**src/rtl/bus_capture_fifo.sv**
```systemverilog
// bus_capture_fifo
//   Reader end of the shared tristate byte bus. Each falling strobe (STB_N
//   high->low) captures BUS into a small FIFO. The FIFO is drained by a
//   downstream consumer over a valid/ready handshake. A capture that finds
//   the FIFO full, with no pop in the same cycle, is dropped and sets the
//   sticky OVF flag.
//
// Ports
//   CLK      system clock, rising edge
//   RESET_N  asynchronous active-low reset
//   BUS      shared bus (pull-up terminated, so undriven bits read as 1)
//   STB_N    active-low strobe, synchronous to CLK
//   DOUT     head-of-FIFO word (combinational from storage)
//   DVALID   DOUT valid (COUNT != 0)
//   DREADY   consumer takes DOUT this cycle
//   COUNT    words held, 0..DEPTH
//   FULL     COUNT == DEPTH
//   EMPTY    COUNT == 0
//   OVF      sticky overflow flag
//   OVF_CLR  synchronous clear for OVF (a same-cycle set wins)
module bus_capture_fifo #(
  parameter int WIDTH   = 8,
  parameter int DEPTH   = 4,
  parameter int COUNT_W = 3
) (
  input  logic               CLK,
  input  logic               RESET_N,
  input  logic [WIDTH-1:0]   BUS,
  input  logic               STB_N,
  output logic [WIDTH-1:0]   DOUT,
  output logic               DVALID,
  input  logic               DREADY,
  output logic [COUNT_W-1:0] COUNT,
  output logic               FULL,
  output logic               EMPTY,
  output logic               OVF,
  input  logic               OVF_CLR
);

  localparam int PTR_W = (DEPTH > 1) ? $clog2(DEPTH) : 1;

  logic [DEPTH-1:0][WIDTH-1:0] mem_q, mem_d;
  logic [PTR_W-1:0]            wptr_q, wptr_d;
  logic [PTR_W-1:0]            rptr_q, rptr_d;
  logic [COUNT_W-1:0]          count_q, count_d;
  logic                        stb_hist_q, stb_hist_d;
  logic                        ovf_q, ovf_d;

  logic full, empty, capture, pop, push, drop;

  always_comb begin
    full    = (count_q == COUNT_W'(DEPTH));
    empty   = (count_q == '0);
    // Edge detect: the history flop resets to 0, so a strobe already low at
    // reset release has to go high and fall again before it is captured.
    capture = ~STB_N & stb_hist_q;
    pop     = ~empty & DREADY;
    // When full, a pop in the same cycle frees the slot the push lands in.
    push    = capture & (~full | pop);
    drop    = capture & full & ~pop;
  end

  always_comb begin
    mem_d      = mem_q;
    wptr_d     = wptr_q;
    rptr_d     = rptr_q;
    count_d    = count_q;
    stb_hist_d = STB_N;
    ovf_d      = ovf_q;

    if (push) begin
      mem_d[wptr_q] = BUS;
      wptr_d        = wptr_q + PTR_W'(1);
    end
    if (pop) rptr_d = rptr_q + PTR_W'(1);

    unique case ({push, pop})
      2'b10:   count_d = count_q + COUNT_W'(1);
      2'b01:   count_d = count_q - COUNT_W'(1);
      default: count_d = count_q;
    endcase

    // Set has priority over clear so that no overflow goes unreported.
    if (drop)         ovf_d = 1'b1;
    else if (OVF_CLR) ovf_d = 1'b0;
  end

  always_ff @(posedge CLK or negedge RESET_N) begin
    if (!RESET_N) begin
      mem_q      <= '0;
      wptr_q     <= '0;
      rptr_q     <= '0;
      count_q    <= '0;
      stb_hist_q <= 1'b0;
      ovf_q      <= 1'b0;
    end else begin
      mem_q      <= mem_d;
      wptr_q     <= wptr_d;
      rptr_q     <= rptr_d;
      count_q    <= count_d;
      stb_hist_q <= stb_hist_d;
      ovf_q      <= ovf_d;
    end
  end

  assign DOUT   = mem_q[rptr_q];
  assign DVALID = ~empty;
  assign COUNT  = count_q;
  assign FULL   = full;
  assign EMPTY  = empty;
  assign OVF    = ovf_q;

endmodule

```
**config.mk**
```make
export PLATFORM = ihp-sg13g2
export DESIGN_NAME = bus_capture_fifo
export DESIGN_NICKNAME = d
export VERILOG_FILES = /design/src/rtl/bus_capture_fifo.sv
export SDC_FILE = /design/constraint.sdc
export NUM_CORES = 1
export LEC_CHECK = 0
export ABC_CLOCK_PERIOD_IN_PS = 1200
export BUFFER_PORTS_ARGS = -buffer_cell sg13g2_buf_4
export CORE_UTILIZATION = 50
export DETAILED_ROUTE_END_ITERATION = 16
export GPL_ROUTABILITY_DRIVEN = 0
export HOLD_SLACK_MARGIN = 0.03
export MAX_ROUTING_LAYER = Metal4
export PLACE_DENSITY_LB_ADDON = 0.2
export SYNTH_ARGS = -nofsm -noshare
export SYNTH_HDL_FRONTEND = slang
export SYNTH_SLANG_ARGS = --single-unit
```
**constraint.sdc**
```tcl
create_clock -name CLK -period 1.2 [get_ports CLK]
set_clock_uncertainty 0.2 [all_clocks]
set_input_delay 0 -clock CLK [delete_from_list [all_inputs] [get_ports CLK]]
set_output_delay 0 -clock CLK [all_outputs]
set_load 0.01 [all_outputs]
```
== Yosys cells after proc, flatten, opt, wreduce, memory -nomap -nowiden ==
Cells that the tools add are included.

* Register bits after elaboration: 41
* Output and inout port bits: 15
* Logic and storage cells: 41

* $add $sub $neg: 4
* Order comparisons: 3
* Eq/ne operators: 3
* Mux-type cells: 8
* Bitwise gates (word level): 10
* Reduce and logical (&&, ||, !) cells: 4

{| class="wikitable"
|+ Operators with widths
! operator !! count
|-
| 32-bit bitwise mux || 1
|-
| 8-bit binary-select mux with 2-bit select || 1
|-
| 8-bit demux with 2-bit select || 1
|-
| 8-bit two-way mux || 2
|-
| 2-bit by 3-bit < comparator with 1-bit output, second input constant || 2
|-
| 3-bit one-hot mux with 2 select lines || 1
|-
| 1-bit bitwise AND || 5
|-
| 2-bit by 1-bit adder with 2-bit output, second input constant || 2
|-
| 1-bit NOT || 4
|-
| 2-bit nonzero test || 2
|-
| 3-bit by 1-bit adder with 3-bit output, second input constant || 1
|-
| 3-bit equality test, second input constant || 1
|-
| 3-bit logical NOT || 1
|-
| 3-bit by 1-bit subtractor with 3-bit output, second input constant || 1
|-
| 2-bit by 1-bit equality test with 1-bit output, second input constant || 1
|-
| 2-bit equality test, second input constant || 1
|-
| 2-bit by 1-bit >= comparator with 1-bit output, second input constant || 1
|-
| 1-bit two-way mux || 2
|-
| 1-bit logical AND || 1
|-
| 1-bit OR || 1
|}

== Longest topological paths before layout ==
Gate-level depths: netlist (run 1).

* Word-level depth: 7
* Gate-level depth with buffers: 6
* Mapped depth without buffers: 4

== Least setup slack after synthesis (run 1) ==
OpenSTA, ideal clock, no wires.

* Path type: register to register
* Start: reg count_q[0], in the netlist COUNT[0]
* End: reg mem_q[24] in the netlist's numbering
* Arrival: 0.920 ns
* Required time: 0.878 ns
* Slack: -0.042 ns
* Stages on the path, launching flop included: 7
* Clock period less this slack: 1.242 ns
* Cell sequence: dfrbpq_1 buf_16 nor2_2 nand3b_1 nand4_1 buf_4 mux2_1

* Word-level cells in the longest chain between the ends: 5
* Elaborated cells on any way between the ends: 7
* Classes of those cells: eq/ne (1); bitwise (5); reduce/logical (1)

{| class="wikitable"
|+ RTL lines
! what !! RTL line !! source
|-
| start: declaration || 45 || <nowiki>logic [COUNT_W-1:0] count_q, count_d;</nowiki>
|-
| start signal: assignment || 100 || <nowiki>count_q <= count_d;</nowiki>
|-
| 3-bit logical NOT || 53 || <nowiki>empty = (count_q == '0);</nowiki>
|-
| 1-bit NOT || 57 || <nowiki>pop = ~empty & DREADY;</nowiki>
|-
| 1-bit bitwise AND || 57 ||
|-
| 1-bit OR (*) || 59 || <nowiki>push = capture & (~full | pop);</nowiki>
|-
| 1-bit bitwise AND (*) || 59 ||
|-
| end signal: assignment || 97 || <nowiki>mem_q <= mem_d;</nowiki>
|-
| end: declaration || 42 || <nowiki>logic [DEPTH-1:0][WIDTH-1:0] mem_q, mem_d;</nowiki>
|}

Mark *: on every way between the ends. The rest lies on a longest branch, timed or not.
A chain may end at the register's enable or synchronous reset.

== Worst setup path in the final report (run 1) ==
* Start: reg count_q[0], in the netlist COUNT[0]
* End: reg mem_q[22] in the netlist's numbering

Same word-level chain as after synthesis.

==> results_dict.tcl, run 1 <==
set metrics [dict create \
    status "finished, violations left" \
    violations "setup timing" \
    cts_sinks 41 \
    yosysSeqAreaShare 0.574 \
    layout_commonest_cell "dfrbpq_1" \
    internal-power_mw 4.17 \
    start_util 0.531 \
    grt_max_degree 9 \
    ios 28 \
    clkLatencyLatePin_ns 0.22 \
    finalCriticalPeriod_ns 1.20 \
    drt-total-wl_um 5540 \
    combPwrFrac 0.331 \
    finalNetCount 220 \
    drv_slew 0 \
    total_power_mw 5.32 \
    core_area_mm2 0.00659 \
    final_cell_mix "dfrbpq_1, buf_4, mux2_1, buf_1, dlygate4sd3_1" \
    clkPwrFrac 0.114 \
    firstDrtPassIters 4 \
    antenna_found_initial 0 \
    synthCells 135 \
    synthTopCellsByArea "dfrbpq_1, mux2_1, mux4_1" \
    clk_path_buf_depth 2 \
    drc 0 \
    period_share 1.00 \
    wl_metal2_um 3050 \
    portBuffers 27 \
    ant_nets 0 \
    path_class "flip-flop to flip-flop" \
    required_ns 1.10 \
    layout_setup_ws_ns -0.00121 \
    yosys_warnings 1 \
    final_core_util 0.674 \
    syn2layout_area_growth_pct 27.0 \
    rsz0062_at_grt "true" \
    taps 0 \
    avgSynthCellArea_um2 25.9 \
    ys_seq_elements 41 \
    wl_per_cell_um 26.1 \
    drv_cap 0 \
    via_count 1296 \
    peakVddDrop_v 0.00851 \
    startpoint_type "flip-flop" \
    setup.worst_path.end_class "flip-flop" \
    layout-drive-gt1-share 0.241 \
    cts_root_buf "buf_4" \
    nFillCells 293 \
    finalSetupViolCount 1 \
    yosys.area.top_type "dfrbpq_1" \
    grt_pass1_wl_um 9170 \
    diodes 0 \
    grt_usage 0.0817 \
    wl_metal4_um 27 \
    hold_viol 0 \
    hold_path_depth 2 \
    hold_path.class "input port to flip-flop" \
    vias_per_cell 6.11 \
    drt-initial-drc-count 58 \
    synthFlopType "dfrbpq_1" \
    multi_input_area_mm2 0.00132 \
    dieArea_mm2 0.0141 \
    fp.dieH_um 119 \
    syn-cell-area_mm2 0.00350 \
    cp_max_fo 5 \
    setup_tns_ns -0.00121 \
    grt.overflow.total 0 \
    cts_buffers 9 \
    power.leakage_nw 172 \
    placementRows 21 \
    p_sw_mw 1.15 \
    chipWidth_um 119 \
    slew_headroom 0.916 \
    dr_wl_metal3_um 2460 \
    first_global_vias 1441 \
    seq_area_mm2 0.00201 \
    p_per_area_mw_per_mm2 1200 \
    yosys.cell_types.count 26 \
    cp.arrival_ns 1.10 \
    syn-num-nets 148 \
    htree_levels 3 \
    worstMarginPinSlew_ns 0.211 \
    dp_hpwl_um 4080 \
    cts_tree "built" \
    clkTransAtPathRegs_ns 0.05 \
    synth_top_area_frac 0.574 \
    ff2ff_path_depth 6 \
    swShare 0.216 \
    max_freq_mhz 832 \
    seq_power_share 0.556 \
    drv_fanout 0 \
]
[state kept, by name, summed over array words and instances (netlist names)]
register    count
rptr_q          2
COUNT           3
stb_hist_q      1
wptr_q          2
OVF             1
mem_q          32
[path summary, 6_finish.rpt]
check                           startpoint          to  slack, ns
worst max register to register    COUNT[0]   mem_q[22]     -0.001
worst min-delay path                 STB_N  stb_hist_q       0.05
min in group asynchronous          RESET_N    COUNT[0]       0.17
max in group asynchronous          RESET_N    mem_q[5]       0.31
worst max-delay path              COUNT[0]   mem_q[22]     -0.001
worst min register to register   wptr_q[1]   wptr_q[1]       0.11
[metrics by stage]
stage / cells / instance area [um2] / hold WS, ns / worst slack (ns)
after floorplan: 135 / 3500 / -0.168 / 0.0110
after global placement: 177 / 4010 / -0.0996 / -0.00317
after detailed placement: 177 / 4010 / -0.0996 / -0.0284
after CTS: 207 / 4400 / 0.0470 / -0.000591
after global routing: 212 / 4440 / 0.0448 / -0.0612
final: 212 / 4440 / 0.0511 / -0.00121
[logic make-up after synthesis]
kind of cell,count (synthesis),share of synthesized area
mux,40,0.253
compound gates,10,0.0275
flops,41,0.574
buf+inv,12,0.0488
simple gates,27,0.0757
xor+xnor,5,0.0207
[synthesized netlist by cell type (3+ instances only)]
cell type  count
nor2b_1        4
nor2_1         3
mux2_1        32
a21oi_1        5
nand2_1        3
nand4_1        3
inv_1          3
xnor2_1        5
and4_1         3
o21ai_1        3
mux4_1         8
dfrbpq_1      41
[final cells by class]
cell class                 count  area share
clock buffer                   9      0.0294
clock inverter                 7     0.00858
inverter                       3     0.00368
multi-input combinational     82       0.298
sequential                    41       0.453
timing repair buffer          70       0.208
[layer usage]
layer / global-route usage / share of wire / up-vias
Metal5: - / 0 / -
Metal4: 0 / 0.0049 / 0
Metal3: 0.0946 / 0.44 / 11
Metal2: 0.146 / 0.55 / 605
Metal1: - / - / 680
[power by group through the flow]
stage	Sequential [mW]	Combinational (mW)	Clock, mW
floorplan	2.90	1.14	0
CTS	2.96	1.75	0.618
detailed placement	2.98	1.71	0
global placement	2.97	1.68	0
global route	3.00	1.91	0.683
finish	2.95	1.76	0.603
[critical path, stage by stage (launching register included)]
cell and delay (ns):
dfrbpq_2 0.20, nor2_2 0.08, nand3b_1 0.18, nand4_1 0.08, buf_4 0.11, buf_8 0.08
mux2_1 0.16
[timing repair]
| action | in CTS | in global routing |
|---|---|---|
| pin swaps | 2 | 4 |
| endpoints found under the setup margin | 26 | 40 |
| setup buffers | 2 | 6 |
| hold endpoints to repair | 54 | 0 |
| gates resized for setup | 1 | 2 |
| hold buffers | 12 | 0 |
No activity file was read; power rests on OpenSTA's default activity.
==> inputs of run 2 (changes only) <==
--- a/config.mk
+++ b/config.mk
@@ -7,7 +7,9 @@
 export LEC_CHECK = 0
 export ABC_CLOCK_PERIOD_IN_PS = 1200
 export BUFFER_PORTS_ARGS = -buffer_cell sg13g2_buf_4
-export CORE_UTILIZATION = 50
+export CELL_PAD_IN_SITES_DETAIL_PLACEMENT = 1
+export CELL_PAD_IN_SITES_GLOBAL_PLACEMENT = 1
+export CORE_UTILIZATION = 44
 export DETAILED_ROUTE_END_ITERATION = 16
 export GPL_ROUTABILITY_DRIVEN = 0
 export HOLD_SLACK_MARGIN = 0.03
==> run 2 against run 1 <==
The flow now finishes without violations. Via count rose by 1.5%. Wire length rose by 13%. Final cell count fell by 2.8%. Flip-flop and latch count did not move. Worst hold slack barely moved. Sequential share of layout area rose by 0.91 points. Non-clock buffer count fell by 6. Design area fell by 1.8%. Register-to-register slack improved by 0.03 ns. Die area rose by 9.5%.
==> results_dict.tcl, run 2 (synthesis results as in run 1) <==
set metrics [dict create \
    status "complete, no violations" \
    drv_fanout 0 \
    layout_setup_ws_ns 0.0127 \
    first_global_vias 1510 \
    ant_nets 0 \
    rsz0062_at_grt "true" \
    peakVddDrop_v 0.00685 \
    clkTransAtPathRegs_ns 0.05 \
    use_metal3 0.0926 \
    finalSetupViolCount 0 \
    portBuffers 27 \
    start_util 0.453 \
    place_inst 175 \
    drc 0 \
    antenna_found_initial 0 \
    dpl_worst_slack_ns -0.0535 \
    required_ns 1.11 \
    firstDrtPassIters 3 \
    cp.arrival_ns 1.10 \
    top_usage_layer "Metal2" \
    final_cell_mix "dfrbpq_1, buf_4, mux2_1, buf_1, dlygate4sd3_1" \
    finalCriticalPeriod_ns 1.19 \
    ios 28 \
    period_share 0.989 \
    stdcell_count 206 \
    grt_usage 0.0842 \
    largest_reg_flops 32 \
    dr_wl_metal3_um 2700 \
    layout-drive-gt1-share 0.243 \
    hold_path.class "input port to flip-flop" \
    power.leakage_nw 226 \
    diodes 0 \
    grt.overflow.total 0 \
    htree_levels 3 \
    drv_cap 0 \
    wl_metal4_um 54 \
    wl_metal2_um 3500 \
    max_freq_mhz 842 \
    grt_pass1_wl_um 10200 \
    grt_util_metal4 0 \
    syn2layout_area_growth_pct 24.7 \
    dieArea_mm2 0.0154 \
    grt_max_degree 9 \
    clk_path_buf_depth 2 \
    hold_viol 0 \
    path_class "input port to flip-flop" \
    vias_per_cell 6.38 \
    drt-initial-drc-count 42 \
    cts_root_buf "buf_4" \
    wl_per_cell_um 30.4 \
    cts_sinks 41 \
    core_area_mm2 0.00772 \
    nFillCells 452 \
    cts_buffers 9 \
    dp_hpwl_um 4440 \
    startpoint_type "input port" \
    grtUsagemetal2 0.157 \
    cts_tree "built" \
    p_per_area_mw_per_mm2 1230 \
    finalNetCount 214 \
    regMostFlops "mem_q" \
    slew_headroom 0.906 \
    setup.worst_path.end_class "flip-flop" \
    chipWidth_um 124 \
    drt-total-wl_um 6260 \
    worstMarginPinSlew_ns 0.237 \
    cp_max_fo 8 \
    taps 0 \
    fp.dieH_um 124 \
    setup_tns_ns 0 \
    drv_slew 0 \
    placementRows 23 \
    clkLatencyLatePin_ns 0.23 \
    via_count 1315 \
]
-- run 2: through the flow --
| stage | hold slack (ns) | total power [mW] | area (um2) | utilization |
|---|---|---|---|---|
| after floorplan | -0.168 | 4.03 | 3500 | - |
| after global placement | -0.0980 | 4.64 | 3950 | 0.512 |
| after detailed placement | -0.0982 | 4.71 | 3950 | 0.512 |
| after CTS | 0.0478 | 5.37 | 4320 | 0.560 |
| after global routing | 0.0385 | 5.64 | 4360 | 0.565 |
| final | 0.0506 | 5.36 | 4360 | 0.565 |
-- run 2: cell type report --
cell class | instances | area (um2) | area share
Clock buffer | 9 | 131 | 0.0300
Clock inverter | 7 | 38.1 | 0.00874
Inverter | 3 | 16.3 | 0.00374
Multi-Input combinational cell | 82 | 1320 | 0.304
Sequential cell | 41 | 2010 | 0.462
Timing Repair Buffer | 64 | 838 | 0.192
-- run 2: path summary, 6_finish.rpt --
path	startpoint	end	slack, ns	cells after the start
setup / recovery	DREADY	mem_q[14]	0.01	6
hold / removal	STB_N	stb_hist_q	0.05	2
setup reg to reg	COUNT[1]	mem_q[14]	0.03	5
hold reg to reg	mem_q[22]	mem_q[22]	0.12	1
max in group asynchronous	RESET_N	mem_q[20]	0.35	3
min in group asynchronous	RESET_N	wptr_q[0]	0.15	2
-- run 2: routing by layer --
layer   part of all wire  vias to the layer above
Metal4            0.0086                        0
Metal2              0.56                      629
Metal1                 -                      673
Metal3              0.43                       13
Metal5                 0                        -
-- run 2: worst max-delay path: stages --
cell           delay (ns)
dlygate4sd3_1        0.35
buf_4                0.10
nand3b_1             0.07
buf_4                0.10
and4_2               0.28
mux2_1               0.20
-- run 2: repair_timing --
item | in CTS | in global routing
endpoints found under the setup margin | 11 | 42
hold buffers | 12 | 0
hold endpoints to repair | 50 | 0
setup buffers | 0 | 3
resized for setup | 3 | 4
pin swaps | 1 | 1
-- run 2: power by group --
group / total, mW / switching [mW] / internal [mW]
Combinational: 1.77 / 0.630 / 1.14
Clock: 0.620 / 0.326 / 0.293
Sequential: 2.97 / 0.254 / 2.72
==> inputs of run 3 (changes only) <==
--- a/config.mk
+++ b/config.mk
@@ -13,7 +13,6 @@
 export DETAILED_ROUTE_END_ITERATION = 16
 export GPL_ROUTABILITY_DRIVEN = 0
 export HOLD_SLACK_MARGIN = 0.03
-export MAX_ROUTING_LAYER = Metal4
 export PLACE_DENSITY_LB_ADDON = 0.2
 export SYNTH_ARGS = -nofsm -noshare
 export SYNTH_HDL_FRONTEND = slang
==> run 3 against run 2 <==
Largest cell class unchanged. Final cell count unchanged. Die area unchanged. Critical path type unchanged. Clock power about the same. Sequential share of layout area unchanged. Fmax decreased by 0.23%.
==> results_dict.tcl, run 3 (synthesis results as in run 1) <==
set metrics [dict create \
    total_power_mw 5.36 \
    setup_tns_ns 0 \
    largest_reg_flops 32 \
    rsz0062_at_grt "true" \
    cts_buffers 9 \
    start_util 0.453 \
    grt_usage 0.0605 \
    diodes 0 \
    regMostFlops "mem_q" \
    cp_max_fo 8 \
    final_core_util 0.565 \
    drv_slew 0 \
    cpMostUsedCell "buf_4" \
    cts_sinks 41 \
    status "complete, no violations" \
    clkLatencyLatePin_ns 0.23 \
    vias_per_cell 6.26 \
    ant_nets 0 \
    grt_max_degree 9 \
    wl_per_cell_um 30.4 \
    slowest_delay_ns 0.35 \
    drv_fanout 0 \
    layout-drive-gt1-share 0.243 \
    antenna_found_initial 0 \
    worstMarginPinSlew_ns 0.238 \
    grt.overflow.total 0 \
    wl_metal4_um 53 \
    cts_root_buf "buf_4" \
    dr_wl_metal3_um 2690 \
    clkTransAtPathRegs_ns 0.05 \
    clk_path_buf_depth 2 \
    setup.worst_path.end_class "flip-flop" \
    period_share 0.992 \
    taps 0 \
    ios 28 \
    chipWidth_um 124 \
    postLayoutCellArea_mm2 0.00436 \
    grt_pass1_wl_um 10200 \
    cp.arrival_ns 1.10 \
    startpoint_type "input port" \
    power.leakage_nw 226 \
    stdcell_count 206 \
    finalNetCount 214 \
    final_cell_mix "dfrbpq_1, buf_4, mux2_1, buf_1, dlygate4sd3_1" \
    via_count 1290 \
    layout_setup_ws_ns 0.00999 \
    dp_hpwl_um 4440 \
    core_area_mm2 0.00772 \
    dpl_cell_area_mm2 0.00395 \
    required_ns 1.11 \
    first_global_vias 1497 \
    dpl_worst_slack_ns -0.0535 \
    htree_levels 3 \
    slew_headroom 0.905 \
    crit_slowest_cell "dlygate4sd3_1" \
    hold_path.class "input port to flip-flop" \
    path_class "input port to flip-flop" \
    drv_cap 0 \
    drt-initial-drc-count 38 \
    portBuffers 27 \
    drc 0 \
    hold_viol 0 \
    finalSetupViolCount 0 \
    drt-total-wl_um 6260 \
    finalCriticalPeriod_ns 1.19 \
    fp.dieH_um 124 \
    dieArea_mm2 0.0154 \
    wl_metal2_um 3520 \
    firstDrtPassIters 3 \
    max_freq_mhz 840 \
    peakVddDrop_v 0.00683 \
    crit_chain "dlygate4sd3_1, buf_4, nand3b_1, buf_4, and4_2, mux2_1" \
    placementRows 23 \
    cts_tree "built" \
    p_per_area_mw_per_mm2 1230 \
    whs_ns 0.0520 \
    syn2layout_area_growth_pct 24.7 \
    place_inst 175 \
]
## run 3: cell counts in the layout (fill, tap and decap cells not counted)
No cell type changed its count.
## run 3: worst paths after layout
path | start | endpoint | slack (ns) | depth (start not counted)
max | DREADY | mem_q[8] | 0.01 | 6
min in group asynchronous | RESET_N | wptr_q[0] | 0.15 | 2
min | STB_N | stb_hist_q | 0.05 | 2
min reg2reg | mem_q[22] | mem_q[22] | 0.12 | 1
max in group asynchronous | RESET_N | mem_q[12] | 0.35 | 3
max reg2reg | COUNT[1] | mem_q[8] | 0.03 | 5
## run 3: power by group
part	switching [mW]	internal, mW
Combinational	0.630	1.14
Sequential	0.253	2.72
Clock	0.329	0.293
Total	1.21	4.15
## run 3: repair_timing
| item | in CTS | in global routing |
|---|---|---|
| endpoints found under the hold margin | 50 | 0 |
| setup buffers | 0 | 3 |
| pin swaps | 1 | 1 |
| gates resized for setup | 3 | 4 |
| hold buffers | 12 | 0 |
| endpoints found under the setup margin | 11 | 42 |
## run 3: worst max-delay path, delay by kind of cell
kind / cells / cell delay (ns)
simple gates: 2 / 0.35
mux: 1 / 0.19
buf+inv: 3 / 0.55
## run 3: final cells by class
type                            count  area, um2
Fill cell                         452       3360
Timing Repair Buffer               64        838
Multi-Input combinational cell     82       1320
Clock inverter                      7       38.1
Inverter                            3       16.3
Sequential cell                    41       2010
Clock buffer                        9        131
## run 3: per-layer routing
metal	vias to the layer above	share of wire	global-route usage
Metal5	-	0	0
Metal3	7	0.43	0.0929
Metal2	613	0.56	0.157
Metal1	670	-	-
Metal4	0	0.0085	0
